[src/rtl/seven_seg_pkg.sv]
`default_nettype none
// ============================================================================
// Module      : seven_seg_pkg
// Description : Register map, CTRL bit positions and hex segment table for
//               the multiplexed seven-segment controller.
// Revision    : 1.0 - initial release
// ============================================================================
package seven_seg_pkg;

    localparam logic [31:0] c_off_ctrl    = 32'h0000_0000;
    localparam logic [31:0] c_off_compare = 32'h0000_0004;
    localparam logic [31:0] c_off_direct  = 32'h0000_0008;
    localparam logic [31:0] c_off_count   = 32'h0000_000C;

    localparam int c_ctrl_active   = 0;
    localparam int c_ctrl_soft_rst = 1;
    localparam int c_ctrl_direct   = 2;
    localparam int c_ctrl_blank    = 3;

    // Segment order {g,f,e,d,c,b,a}; entry 0 sits in the low slice.
    localparam logic [15:0][6:0] c_seg_table = {
        7'h71, 7'h79, 7'h5E, 7'h39, 7'h7C, 7'h77, 7'h6F, 7'h7F,
        7'h07, 7'h7D, 7'h6D, 7'h66, 7'h4F, 7'h5B, 7'h06, 7'h3F
    };

    function automatic logic [6:0] hex_to_seg(input logic [3:0] nibble);
        return c_seg_table[nibble];
    endfunction

endpackage
`default_nettype wire

[src/rtl/seven_seg_decode.sv]
`default_nettype none
// ============================================================================
// Module      : seven_seg_decode
// Description : Combinational 4-bit hex to active-high seven-segment lookup.
// Revision    : 1.0 - initial release
// ============================================================================
module seven_seg_decode
    import seven_seg_pkg::*;
(
    input  logic [3:0] nibble,
    output logic [6:0] seg
);

    assign seg = hex_to_seg(nibble);

endmodule
`default_nettype wire

[src/rtl/seven_seg_scan_wrapper.sv]
`default_nettype none
// ============================================================================
// Module      : seven_seg_scan_wrapper
// Description : Wishbone-controlled N-digit BCD seconds counter / hex display
//               with time-multiplexed digit scanning onto user IO pads.
// Revision    : 1.0 - initial release
// ============================================================================
module seven_seg_scan_wrapper
    import seven_seg_pkg::*;
#(
    parameter logic [31:0] ADDR_BASE   = 32'h3000_0000,
    parameter int          N_DIGITS    = 4,
    parameter int          PIN_BASE    = 8,
    parameter int          SCAN_DIV    = 1000,
    parameter logic [23:0] COMPARE_RST = 24'd9999999
) (
    input  logic        wb_clk_i,
    input  logic        wb_rst_i,
    input  logic        wbs_stb_i,
    input  logic        wbs_cyc_i,
    input  logic        wbs_we_i,
    input  logic [3:0]  wbs_sel_i,
    input  logic [31:0] wbs_adr_i,
    input  logic [31:0] wbs_dat_i,
    output logic        wbs_ack_o,
    output logic [31:0] wbs_dat_o,
    input  logic [37:0] io_in,
    output logic [37:0] io_out,
    output logic [37:0] io_oeb
);

    localparam int c_dw     = 4 * N_DIGITS;
    localparam int c_div_w  = (SCAN_DIV > 1) ? $clog2(SCAN_DIV) : 1;
    localparam int c_idx_w  = (N_DIGITS > 1) ? $clog2(N_DIGITS) : 1;
    localparam logic [c_div_w-1:0] c_div_last = c_div_w'(SCAN_DIV - 1);
    localparam logic [c_idx_w-1:0] c_idx_last = c_idx_w'(N_DIGITS - 1);
    localparam logic [37:0] c_pin_mask =
        38'(((64'd1 << (7 + N_DIGITS)) - 64'd1) << PIN_BASE);

    logic              r_ack;
    logic [31:0]       r_rdata;
    logic              r_active;
    logic              r_soft_rst;
    logic              r_direct_mode;
    logic              r_blank;
    logic [23:0]       r_compare;
    logic [c_dw-1:0]   r_direct_data;
    logic [23:0]       r_presc;
    logic [c_dw-1:0]   r_count;
    logic [c_div_w-1:0] r_div;
    logic [c_idx_w-1:0] r_idx;

    logic              w_req;
    logic              w_acc;
    logic              w_hit_ctrl;
    logic              w_hit_compare;
    logic              w_hit_direct;
    logic              w_hit_count;
    logic              w_cmp_wr;
    logic              w_core_rst;
    logic              w_tick;
    logic [31:0]       w_wmask;
    logic [31:0]       w_rdata;
    logic [c_dw-1:0]   w_count_next;
    logic              w_carry;
    logic [3:0]        w_nibble;
    logic [6:0]        w_seg_raw;
    logic [6:0]        w_seg;
    logic [N_DIGITS-1:0] w_en;
    logic              w_unused;

    assign w_req         = wbs_cyc_i & wbs_stb_i;
    assign w_acc         = w_req & ~r_ack;
    assign w_hit_ctrl    = (wbs_adr_i == ADDR_BASE + c_off_ctrl);
    assign w_hit_compare = (wbs_adr_i == ADDR_BASE + c_off_compare);
    assign w_hit_direct  = (wbs_adr_i == ADDR_BASE + c_off_direct);
    assign w_hit_count   = (wbs_adr_i == ADDR_BASE + c_off_count);
    assign w_cmp_wr      = w_acc & wbs_we_i & w_hit_compare;
    assign w_wmask       = {{8{wbs_sel_i[3]}}, {8{wbs_sel_i[2]}},
                            {8{wbs_sel_i[1]}}, {8{wbs_sel_i[0]}}};
    assign w_core_rst    = ~wb_rst_i | r_soft_rst;
    // A COMPARE write in the match cycle wins: no tick, prescaler restarts.
    assign w_tick        = ~w_core_rst & ~w_cmp_wr & (r_presc == r_compare);

    always_comb begin
        w_rdata = '0;
        if (w_hit_ctrl)
            w_rdata = {28'd0, r_blank, r_direct_mode, r_soft_rst, r_active};
        else if (w_hit_compare)
            w_rdata = {8'd0, r_compare};
        else if (w_hit_direct)
            w_rdata = 32'(r_direct_data);
        else if (w_hit_count)
            w_rdata = 32'(r_count);
    end

    always_ff @(posedge wb_clk_i) begin
        if (!wb_rst_i) begin
            r_ack   <= 1'b0;
            r_rdata <= '0;
        end else begin
            r_ack   <= w_acc;
            r_rdata <= (w_acc && !wbs_we_i) ? w_rdata : '0;
        end
    end

    always_ff @(posedge wb_clk_i) begin
        if (!wb_rst_i) begin
            r_active      <= 1'b0;
            r_soft_rst    <= 1'b1;
            r_direct_mode <= 1'b0;
            r_blank       <= 1'b0;
            r_compare     <= COMPARE_RST;
            r_direct_data <= '0;
        end else if (w_acc && wbs_we_i) begin
            if (w_hit_ctrl && wbs_sel_i[0]) begin
                r_active      <= wbs_dat_i[c_ctrl_active];
                r_soft_rst    <= wbs_dat_i[c_ctrl_soft_rst];
                r_direct_mode <= wbs_dat_i[c_ctrl_direct];
                r_blank       <= wbs_dat_i[c_ctrl_blank];
            end
            if (w_hit_compare)
                r_compare <= (r_compare & ~w_wmask[23:0]) |
                             (wbs_dat_i[23:0] & w_wmask[23:0]);
            if (w_hit_direct)
                r_direct_data <= (r_direct_data & ~w_wmask[c_dw-1:0]) |
                                 (wbs_dat_i[c_dw-1:0] & w_wmask[c_dw-1:0]);
        end
    end

    always_ff @(posedge wb_clk_i) begin
        if (w_core_rst || w_cmp_wr || w_tick)
            r_presc <= '0;
        else
            r_presc <= r_presc + 24'd1;
    end

    // Decimal ripple increment; all-9s naturally rolls over to all-0s.
    always_comb begin
        w_count_next = r_count;
        w_carry      = 1'b1;
        for (int i = 0; i < N_DIGITS; i++) begin
            if (w_carry) begin
                if (r_count[4*i +: 4] == 4'd9) begin
                    w_count_next[4*i +: 4] = 4'd0;
                end else begin
                    w_count_next[4*i +: 4] = r_count[4*i +: 4] + 4'd1;
                    w_carry = 1'b0;
                end
            end
        end
    end

    always_ff @(posedge wb_clk_i) begin
        if (w_core_rst)
            r_count <= '0;
        else if (w_tick)
            r_count <= w_count_next;
    end

    always_ff @(posedge wb_clk_i) begin
        if (w_core_rst) begin
            r_div <= '0;
            r_idx <= '0;
        end else if (r_div == c_div_last) begin
            r_div <= '0;
            r_idx <= (r_idx == c_idx_last) ? '0 : r_idx + 1'b1;
        end else begin
            r_div <= r_div + 1'b1;
        end
    end

    always_comb begin
        w_nibble = 4'd0;
        for (int i = 0; i < N_DIGITS; i++) begin
            if (r_idx == c_idx_w'(i))
                w_nibble = r_direct_mode ? r_direct_data[4*i +: 4]
                                         : r_count[4*i +: 4];
        end
    end

    seven_seg_decode u_decode (
        .nibble (w_nibble),
        .seg    (w_seg_raw)
    );

    assign w_seg = r_blank ? 7'd0 : w_seg_raw;
    assign w_en  = r_blank ? '0 : (N_DIGITS'(1) << r_idx);

    assign io_out    = r_active ? (38'({w_en, w_seg}) << PIN_BASE) : '0;
    assign io_oeb    = r_active ? ~c_pin_mask : '0;
    assign wbs_ack_o = r_ack;
    assign wbs_dat_o = r_rdata;

    assign w_unused = ^{io_in, wbs_dat_i, w_wmask};

endmodule
`default_nettype wire

[config.mk]
export PLATFORM = asap7
export DESIGN_NAME = seven_seg_scan_wrapper
export DESIGN_NICKNAME = d
export VERILOG_FILES = /design/src/rtl/seven_seg_pkg.sv /design/src/rtl/seven_seg_decode.sv /design/src/rtl/seven_seg_scan_wrapper.sv
export SDC_FILE = /design/constraint.sdc
export NUM_CORES = 1
export LEC_CHECK = 0
export BUFFER_PORTS_ARGS = -buffer_cell BUFx2_ASAP7_75t_R
export CAP_MARGIN = 15
export CORE_MARGIN = 1
export CORE_UTILIZATION = 54
export CORNER = WC
export DETAILED_ROUTE_END_ITERATION = 10
export GPL_ROUTABILITY_DRIVEN = 0
export PLACE_DENSITY = 0.78
export SYNTH_ARGS = -nofsm -noshare
export SYNTH_HDL_FRONTEND = slang
export SYNTH_HIERARCHICAL = 1
export SYNTH_MINIMUM_KEEP_SIZE = 0
export SYNTH_SLANG_ARGS = --single-unit
[constraint.sdc]
# times in ps, capacitances in fF
create_clock -name wb_clk_i -period 760 [get_ports wb_clk_i]
set_input_delay 114 -clock wb_clk_i [delete_from_list [all_inputs] [get_ports wb_clk_i]]
set_output_delay 114 -clock wb_clk_i [all_outputs]
set_load 0.5 [all_outputs]
==> results of run 1 <==
==> power groups by stage <==
stage	sequential, uW	clock, uW	combinational [uW]
floorplan	154	0	10.4
global placement	154	0	12.9
detailed placement	154	0	12.9
CTS	149	174	13.0
global route	149	180	13.9
finish	149	173	13.2
==> repair_timing <==
| action | in CTS | in global routing |
|---|---|---|
| endpoints found under the setup margin | 7 | 4 |
| cloned | 0 | 2 |
| setup buffers | 6 | 9 |
| resized for setup | 7 | 9 |
| pin swaps | 0 | 8 |
==> kinds of logic (layout without fill, tap and decap cells) <==
| group | count (synthesis) | in the layout | share of synthesized area (%) |
|---|---|---|---|
| other | 1 | 46 | 0.0430 |
| adders and majority gates | 1 | 1 | 0.129 |
| xor gates and xnor gates | 34 | 34 | 5.37 |
| buffers and inverters | 219 | 247 | 14.4 |
| AOI/OAI and AO/OA | 150 | 150 | 16.5 |
| and+or+nand+nor | 319 | 319 | 28.9 |
| DFF | 121 | 121 | 34.7 |
==> metrics by stage <==
stage | cell area, sq um | cells | total power, uW | TNS (ps) | util (%)
final | 114 | 1018 | 335 | 0 | 61.6
after global routing | 114 | 1018 | 343 | -57.1 | 61.6
after CTS | 113 | 1007 | 336 | 0 | 61.1
after detailed placement | 105 | 969 | 167 | 0 | 56.7
after global placement | 105 | 969 | 167 | 0 | 56.7
after floorplan | 104 | 890 | 164 | 0 | -
==> cell usage after synthesis, drive strengths merged <==
library cell / n / share of area (%)
OAI21: 15 / 1.7
AND3: 47 / 4.1
TIELO: 1 / 0.043
AND2: 27 / 2.4
AO32: 1 / 0.11
AND5: 2 / 0.23
DFFHQN: 121 / 35
NOR2: 43 / 3.7
OR3: 42 / 3.6
OA21: 26 / 2.6
OAI22: 4 / 0.57
OA22: 3 / 0.43
AND4: 5 / 0.50
OR4: 28 / 2.8
AOI221: 1 / 0.20
INV: 63 / 2.7
NAND2: 95 / 8.2
BUF: 156 / 12
XNOR2: 1 / 0.16
OR5: 12 / 1.4
OA31: 1 / 0.22
NOR3: 2 / 0.32
OR2: 14 / 1.3
AOI211: 3 / 0.52
XOR2: 33 / 5.2
AOI21: 3 / 0.34
MAJ: 1 / 0.13
NAND3: 2 / 0.32
OA211: 60 / 6.9
AO21: 33 / 2.8
==> worst max-delay path by stage <==
stage,startpoint,to,depth (start not counted),slack [ps]
CTS,r_idx[0]$_SDFFE_PP0P_,io_out[8],10,3
finish,r_idx[0]$_SDFFE_PP0P_,io_out[8],9,0.5
global route,r_idx[0]$_SDFFE_PP0P_,io_out[8],9,-16
detailed placement,r_direct_mode$_SDFFE_PN0P_,io_out[8],9,55
global placement,r_direct_mode$_SDFFE_PN0P_,io_out[8],9,57
floorplan,r_presc[0]$_SDFF_PP0_,r_presc[23]$_SDFF_PP0_,8,123
==> per-layer routing <==
metal / vias up / global-route usage, %
M4: 154 / 3.42
M7: - / 0
M6: 0 / 0
M5: 0 / 4.72
M3: 403 / 18.3
M2: 3591 / 19.1
M1: 2827 / -
==> flip-flops by register name (all words and copies together) (netlist names) <==
register and cells:
r_presc 24, wbs_dat_o 24, r_count 16, r_active 1, r_blank 1, r_div 10
r_soft_rst 1, wbs_ack_o 1, r_direct_mode 1, r_idx 2, r_direct_data 16, r_compare 24
==> layout make-up <==
class | count | share of cell area, %
flip-flops and latches | 121 | 31.1
inverters | 63 | 2.46
clock inverters | 14 | 3.08
multi-input cells | 504 | 45.5
well taps | 100 | 2.57
repair buffers | 152 | 10.2
tie cells | 46 | 1.77
clock buffers | 18 | 3.35
==> impl_metrics.json, run 1 <==
{
  "status": "complete, no violations",
  "worstPathMaxFanout": 12,
  "worst_pin_slew_ps": 234,
  "p_leak_uw": 1.59,
  "powerDensity_mw_per_mm2": 2950,
  "chipWidth_um": 15.7,
  "rr_worst_depth": 7,
  "clockBufferDepth": 2,
  "synth_seq_cells": 121,
  "rsz0062_at_grt": "yes",
  "whs_path_depth": 2,
  "via_count": 6975,
  "min_period_ps": 760,
  "dieArea_sq_um": 247,
  "startpoint_type": "flop",
  "r2r_end": "r_presc[23]$_SDFF_PP0_",
  "crit_path_end_kind": "primary output",
  "post-place-ws_ps": 55.5,
  "worstHoldPathType": "in2reg",
  "antenna_left": 0,
  "clkLatencyLatePin_ps": 126,
  "hold_viol_final": 0,
  "drv_cap": 0,
  "seq_area_sq_um": 35.3,
  "drc": 0,
  "fmaxAchievable_mhz": 1320,
  "seq_area_frac_synth_pct": 34.7,
  "areaGrowthSynthToFinish_pct": 11.8,
  "setup_violations": 0,
  "wl_m3_um": 942,
  "firstDrtPassIters": 4,
  "p_int_uw": 249,
  "drv_slew": 0,
  "synth_area_sq_um": 102,
  "fin_hold_ws_ps": 18.8,
  "m4_length_um": 165,
  "holdCritStartpoint": "wbs_stb_i",
  "hold_buffers": 0,
  "power_switching_share_pct": 25.3,
  "drt-initial-drc-count": 131,
  "setup_ws_ps": 0.489,
  "syn_inst": 845,
  "period_share_pct": 99.9,
  "row_count": 50,
  "relSlewSlack_pct": 26.9,
  "drive_gt1_share_pct": 39.8,
  "cts.clk_slew.worst_paths_ps": 24,
  "die-height_um": 15.7,
  "fillCellCount": 1012,
  "hpwl_mm": 1.47,
  "cts_tree": "done",
  "detail_route.wl_per_cell_um": 1.92,
  "crit_type": "reg2out",
  "htreeDepth": 4,
  "yosys_warnings": 33,
  "postRouteWirelength_mm": 1.95,
  "worstPathBufferInverterCount": 2,
  "core-area_sq_um": 184,
  "syn_area_per_cell_sq_um": 0.120,
  "power_frac_seq_pct": 44.4,
  "cpMaxStageDelayCell": "DFFHQNx2",
  "vias_per_cell": 6.85,
  "multi_input_area_sq_um": 51.8,
  "top_layer": "M5",
  "ys_types": 39,
  "grt_usage_pct": 9.30,
  "switchingPower_uw": 84.7,
  "crit_arrival_ps": 646,
  "clkPwrFrac_pct": 51.6,
  "required_ps": 646,
  "hold_path_end": "wbs_ack_o$_SDFF_PN0_",
  "clock-skew-final_ps": 8.48,
  "grt_pass1_wl_mm": 2.96,
  "r2r_slack_ps": 126,
  "boundaryPins": 220,
  "crit_family": "compound AO/OA/AOI/OAI gates",
  "combPwrFrac_pct": 3.9,
  "final_cell_mix": "BUFx2, DFFHQNx1, NAND2x1, INVx1, OA211x2",
  "slowest_delay_ps": 123,
  "crit_path_frequent_cell": "OA211x2",
  "cts_root_buf": "BUFx4",
  "grt_max_degree": 39,
  "cts_inserted_buffers": 17,
  "nNetsFinal": 1016,
  "worstPathCellList": "BUFx6f -> OA211x2 -> OR3x1 -> OA21x2 -> XOR2x2 -> OR3x2 -> OA211x2 -> AND3x1 -> BUFx2",
  "start_util_pct": 55.1,
  "wl_m2_um": 691,
  "portBuffers": 126,
  "grt_overflow_total": 0,
  "r2r-start": "r_presc[0]$_SDFF_PP0_",
  "irDropWorstVdd_uv": 1490,
  "cts_sinks": 121,
  "grt_pass1_vias": 6571,
  "layout_commonest_cell": "BUFx2",
  "antennaDiodeCount": 0
}
Power figures use the tool's default switching activity.
==> run 2, diff against run 1 <==
CORE_UTILIZATION = 55   (was 54)
CTS_BUF_LIST = BUFx8_ASAP7_75t_R   (was not set)
MAX_ROUTING_LAYER = M5   (was not set)
PLACE_DENSITY = 0.8   (was 0.78)
==> impl_metrics.json, run 2 (same netlist as run 1, synthesis figures left out) <==
{
  "clockBufferDepth": 2,
  "drv_cap": 0,
  "detail_route.wl_per_cell_um": 1.89,
  "clock-skew-final_ps": 12.0,
  "irDropWorstVdd_uv": 1260,
  "chipWidth_um": 15.6,
  "cts.clk_slew.worst_paths_ps": 24,
  "status": "complete, no violations",
  "min_period_ps": 740,
  "row_count": 50,
  "crit_type": "reg2out",
  "firstDrtPassIters": 4,
  "cts_root_buf": "BUFx8",
  "areaGrowthSynthToFinish_pct": 8.31,
  "top_usage_layer": "M2",
  "use_m3_pct": 18.3,
  "worstPathBufferInverterCount": 3,
  "fmaxAchievable_mhz": 1350,
  "worst_pin_slew_ps": 224,
  "powerDensity_mw_per_mm2": 2710,
  "rsz0062_at_grt": "no",
  "drc": 0,
  "drt-initial-drc-count": 212,
  "period_share_pct": 97.4,
  "seq_area_sq_um": 35.3,
  "startpoint_type": "flop",
  "drive_gt1_share_pct": 38.7,
  "worstHoldPathType": "in2reg",
  "grt_pass1_vias": 6470,
  "final_cell_mix": "BUFx2, DFFHQNx1, NAND2x1, INVx1, OA211x2",
  "multi_input_area_sq_um": 51.7,
  "vias_per_cell": 6.98,
  "cts_inserted_buffers": 17,
  "crit_family": "compound AO/OA/AOI/OAI gates",
  "die-height_um": 15.6,
  "fin_hold_ws_ps": 50.0,
  "worstPathCellList": "BUFx2 -> NAND2x1 -> OA211x2 -> OR3x1 -> OA21x2 -> INVx2 -> OR4x1 -> OA211x2 -> AND3x1 -> BUFx2",
  "p_leak_uw": 1.52,
  "grt_pass1_wl_mm": 2.98,
  "p_total_uw": 298,
  "portBuffers": 126,
  "clkLatencyLatePin_ps": 95,
  "grtUsagem4_pct": 3.08,
  "m2_usage_pct": 19.8,
  "setup_violations": 0,
  "grt_max_degree": 28,
  "core-area_sq_um": 183,
  "postRouteWirelength_mm": 1.91,
  "dieArea_sq_um": 243,
  "cts_sinks": 121,
  "boundaryPins": 220,
  "crit_arrival_ps": 626,
  "relSlewSlack_pct": 29.9,
  "grt_overflow_total": 0,
  "nNetsFinal": 1005,
  "hpwl_mm": 1.47,
  "cpMaxStageDelayCell": "DFFHQNx2",
  "fillCellCount": 977,
  "tns_ps": 0,
  "final_util_pct": 60.2,
  "layout_commonest_cell": "BUFx2",
  "antennaDiodeCount": 0,
  "cts_tree": "done",
  "via_count": 7029,
  "worstPathMaxFanout": 10,
  "slowest_delay_ps": 117,
  "grt_usage_pct": 12.1,
  "drv_slew": 0,
  "antenna_left": 0,
  "crit_path_end_kind": "primary output",
  "start_util_pct": 55.5,
  "htreeDepth": 4,
  "required_ps": 646,
  "hold_viol_final": 0,
  "hold_buffers": 0
}
-- run 2: cell types whose count changed in the layout (fill, tap and decap cells not counted), sizes merged --
cell / before / now
INV: 68 / 74
BUF: 170 / 160
CKINVDC: 9 / 2
-- run 2: final timing paths --
kind                         startpoint                       end  slack [ps]  cells after the start
max          r_direct_mode$_SDFFE_PN0P_                io_out[14]          20                     10
min                           wbs_cyc_i      wbs_ack_o$_SDFF_PN0_          50                      2
max reg2reg       r_presc[0]$_SDFF_PP0_    r_presc[23]$_SDFF_PP0_         131                      7
min reg2reg  r_compare[19]$_SDFFE_PN1P_  wbs_dat_o[19]$_SDFF_PP0_          92                      1
-- run 2: layer usage --
| layer | vias to the layer above | wire length [um] |
|---|---|---|
| M6 | 0 | 0 |
| M5 | 0 | 134 |
| M3 | 405 | 906 |
| M7 | - | 0 |
| M2 | 3686 | 707 |
| M1 | 2805 | - |
| M4 | 133 | 158 |
-- run 2: layout make-up --
class | instances | share of cell area, %
Timing Repair Buffer | 141 | 9.51
Inverter | 63 | 2.53
Tap cell | 100 | 2.65
Clock inverter | 13 | 1.42
Multi-Input combinational cell | 504 | 47.0
Tie cell | 46 | 1.83
Clock buffer | 19 | 3.02
Sequential cell | 121 | 32.1
-- run 2: power breakdown --
group	internal (uW)	total, uW	switching (uW)
clock	72.8	136	62.8
combinational	5.54	13.1	6.46
sequential	149	149	0.0389
-- run 2: through the flow --
stage               setup WS (ps)  area, sq um  std cells
finish                       19.5          110       1007
global route                 2.07          110       1007
CTS                          2.76          110       1002
detailed placement           81.7          105        970
global placement             85.2          105        970
floorplan                     123          104        890
-- run 2: what timing repair did --
item	CTS	global route
gates resized for setup	2	1
gates cloned	0	0
setup endpoints to repair	1	3
setup buffers	0	5
==> run 3, diff against run 2 <==
CORE_UTILIZATION = 48   (was 55)
HOLD_SLACK_MARGIN = 6.0   (was not set)
PLACE_DENSITY = 0.71   (was 0.8)
==> impl_metrics.json, run 3 (same netlist as run 1, synthesis figures left out) <==
{
  "cts.clk_slew.worst_paths_ps": 25,
  "final_area_sq_um": 110,
  "r2r-start": "r_presc[0]$_SDFF_PP0_",
  "post-place-ws_ps": 58.3,
  "clkLatencyLatePin_ps": 91,
  "grt_pass1_vias": 6573,
  "clock-skew-final_ps": 7.12,
  "drt-initial-drc-count": 126,
  "startpoint": "r_idx[0]$_SDFFE_PP0P_",
  "drc": 0,
  "drv_cap": 0,
  "boundaryPins": 220,
  "layout_commonest_cell": "BUFx2",
  "portBuffers": 126,
  "required_ps": 646,
  "setup_ws_ps": 17.3,
  "irDropWorstVdd_uv": 1070,
  "r2r_slack_ps": 130,
  "grt_max_degree": 35,
  "cts_tree": "done",
  "die-height_um": 16.6,
  "clockBufferDepth": 2,
  "drive_gt1_share_pct": 38.7,
  "cts_inserted_buffers": 17,
  "postRouteWirelength_mm": 1.96,
  "vias_per_cell": 6.78,
  "dieArea_sq_um": 274,
  "relSlewSlack_pct": 31.9,
  "fmaxAchievable_mhz": 1350,
  "via_count": 6855,
  "drv_slew": 0,
  "tns_ps": 0,
  "crit_type": "reg2out",
  "core-area_sq_um": 207,
  "p_leak_uw": 1.52,
  "status": "complete, no violations",
  "htreeDepth": 4,
  "grt_overflow_total": 0,
  "cts_sinks": 121,
  "final_cell_mix": "BUFx2, DFFHQNx1, NAND2x1, INVx1, OA211x2",
  "nNetsFinal": 1003,
  "powerDensity_mw_per_mm2": 2710,
  "rsz0062_at_grt": "no",
  "rr_worst_depth": 7,
  "hold_viol_final": 0,
  "r2r_end": "r_presc[23]$_SDFF_PP0_",
  "min_period_ps": 743,
  "chipWidth_um": 16.6,
  "cts_root_buf": "BUFx8",
  "hold_buffers": 0,
  "worstPathMaxFanout": 23,
  "p_total_uw": 298,
  "worstSetupEndpoint": "io_out[8]",
  "detail_route.wl_per_cell_um": 1.94,
  "antenna_left": 0,
  "crit_path_end_kind": "primary output",
  "areaGrowthSynthToFinish_pct": 8.25,
  "row_count": 53,
  "grt_usage_pct": 11.2,
  "startpoint_type": "flop",
  "grt_pass1_wl_mm": 3.11,
  "worst_pin_slew_ps": 218,
  "hpwl_mm": 1.53,
  "firstDrtPassIters": 4,
  "period_share_pct": 97.7,
  "worstHoldPathType": "in2reg",
  "antennaDiodeCount": 0,
  "placed_area_sq_um": 105,
  "start_util_pct": 49.1,
  "setup_violations": 0,
  "crit_arrival_ps": 629
}
-- run 3: cell count changes in the layout (fill, tap and decap cells not counted), sizes merged --
| cell | change |
|---|---|
| INV | +2 |
| BUF | -4 |
-- run 3: metrics by stage --
step / utilization, % / cells / hold slack, ps
6_report: 53.1 / 1011 / 53.7
5_1_grt: 53.1 / 1011 / 48.3
4_1_cts: 53.1 / 1009 / 52.3
3_5_place_dp: 50.6 / 976 / 92.2
3_3_place_gp: 50.6 / 976 / 91.6
2_1_floorplan: - / 890 / 86.6
-- run 3: worst max-delay path, stage by stage (launching register included) --
cell	delay, ps
DFFHQNx2	99
BUFx6f	51
NAND2x1	17
OA211x2	56
AO21x1	35
OA21x2	60
XOR2x2	52
OR3x2	52
OA211x2	53
AND3x1	26
BUFx2	28
-- run 3: worst min path at each step --
stage	cells past startpoint	from	end	slack, ps
floorplan	1	r_compare[19]$_SDFFE_PN1P_	wbs_dat_o[19]$_SDFF_PP0_	87
global route	2	wbs_cyc_i	wbs_ack_o$_SDFF_PN0_	48
CTS	2	wbs_cyc_i	wbs_ack_o$_SDFF_PN0_	52
detailed placement	1	wbs_ack_o$_SDFF_PN0_	wbs_ack_o$_SDFF_PN0_	92
global placement	1	wbs_ack_o$_SDFF_PN0_	wbs_ack_o$_SDFF_PN0_	92
finish	2	wbs_cyc_i	wbs_ack_o$_SDFF_PN0_	54
-- run 3: timing repair --
item | CTS | global route
resized for setup | 1 | 0
setup endpoints to repair | 4 | 1
setup buffers | 1 | 2
-- run 3: layout make-up --
type / count / area [sq um]
tap: 106 / 3.09
sequential: 121 / 35.3
tie: 46 / 2.01
clock inverter: 15 / 1.87
timing repair buffer: 139 / 10.3
fill: 1163 / 97.1
clock buffer: 17 / 2.97
inverter: 63 / 2.78
multi-input combinational: 504 / 51.7
-- run 3: per-layer routing --
| metal | global-route usage [%] | wire length, um | up-vias |
|---|---|---|---|
| M7 | - | 0 | - |
| M6 | - | 0 | 0 |
| M5 | 4.17 | 138 | 0 |
| M4 | 2.49 | 98 | 149 |
| M3 | 16.8 | 937 | 328 |
| M2 | 18.8 | 788 | 3577 |
| M1 | - | - | 2801 |
-- run 3: where the power goes --
group | internal [uW] | switching (uW) | total (uW) | leakage, uW
logic | 5.54 | 6.57 | 13.2 | 1.12
clock network | 68.2 | 67.3 | 136 | 0.0804
registers | 149 | 0.0359 | 149 | 0.316
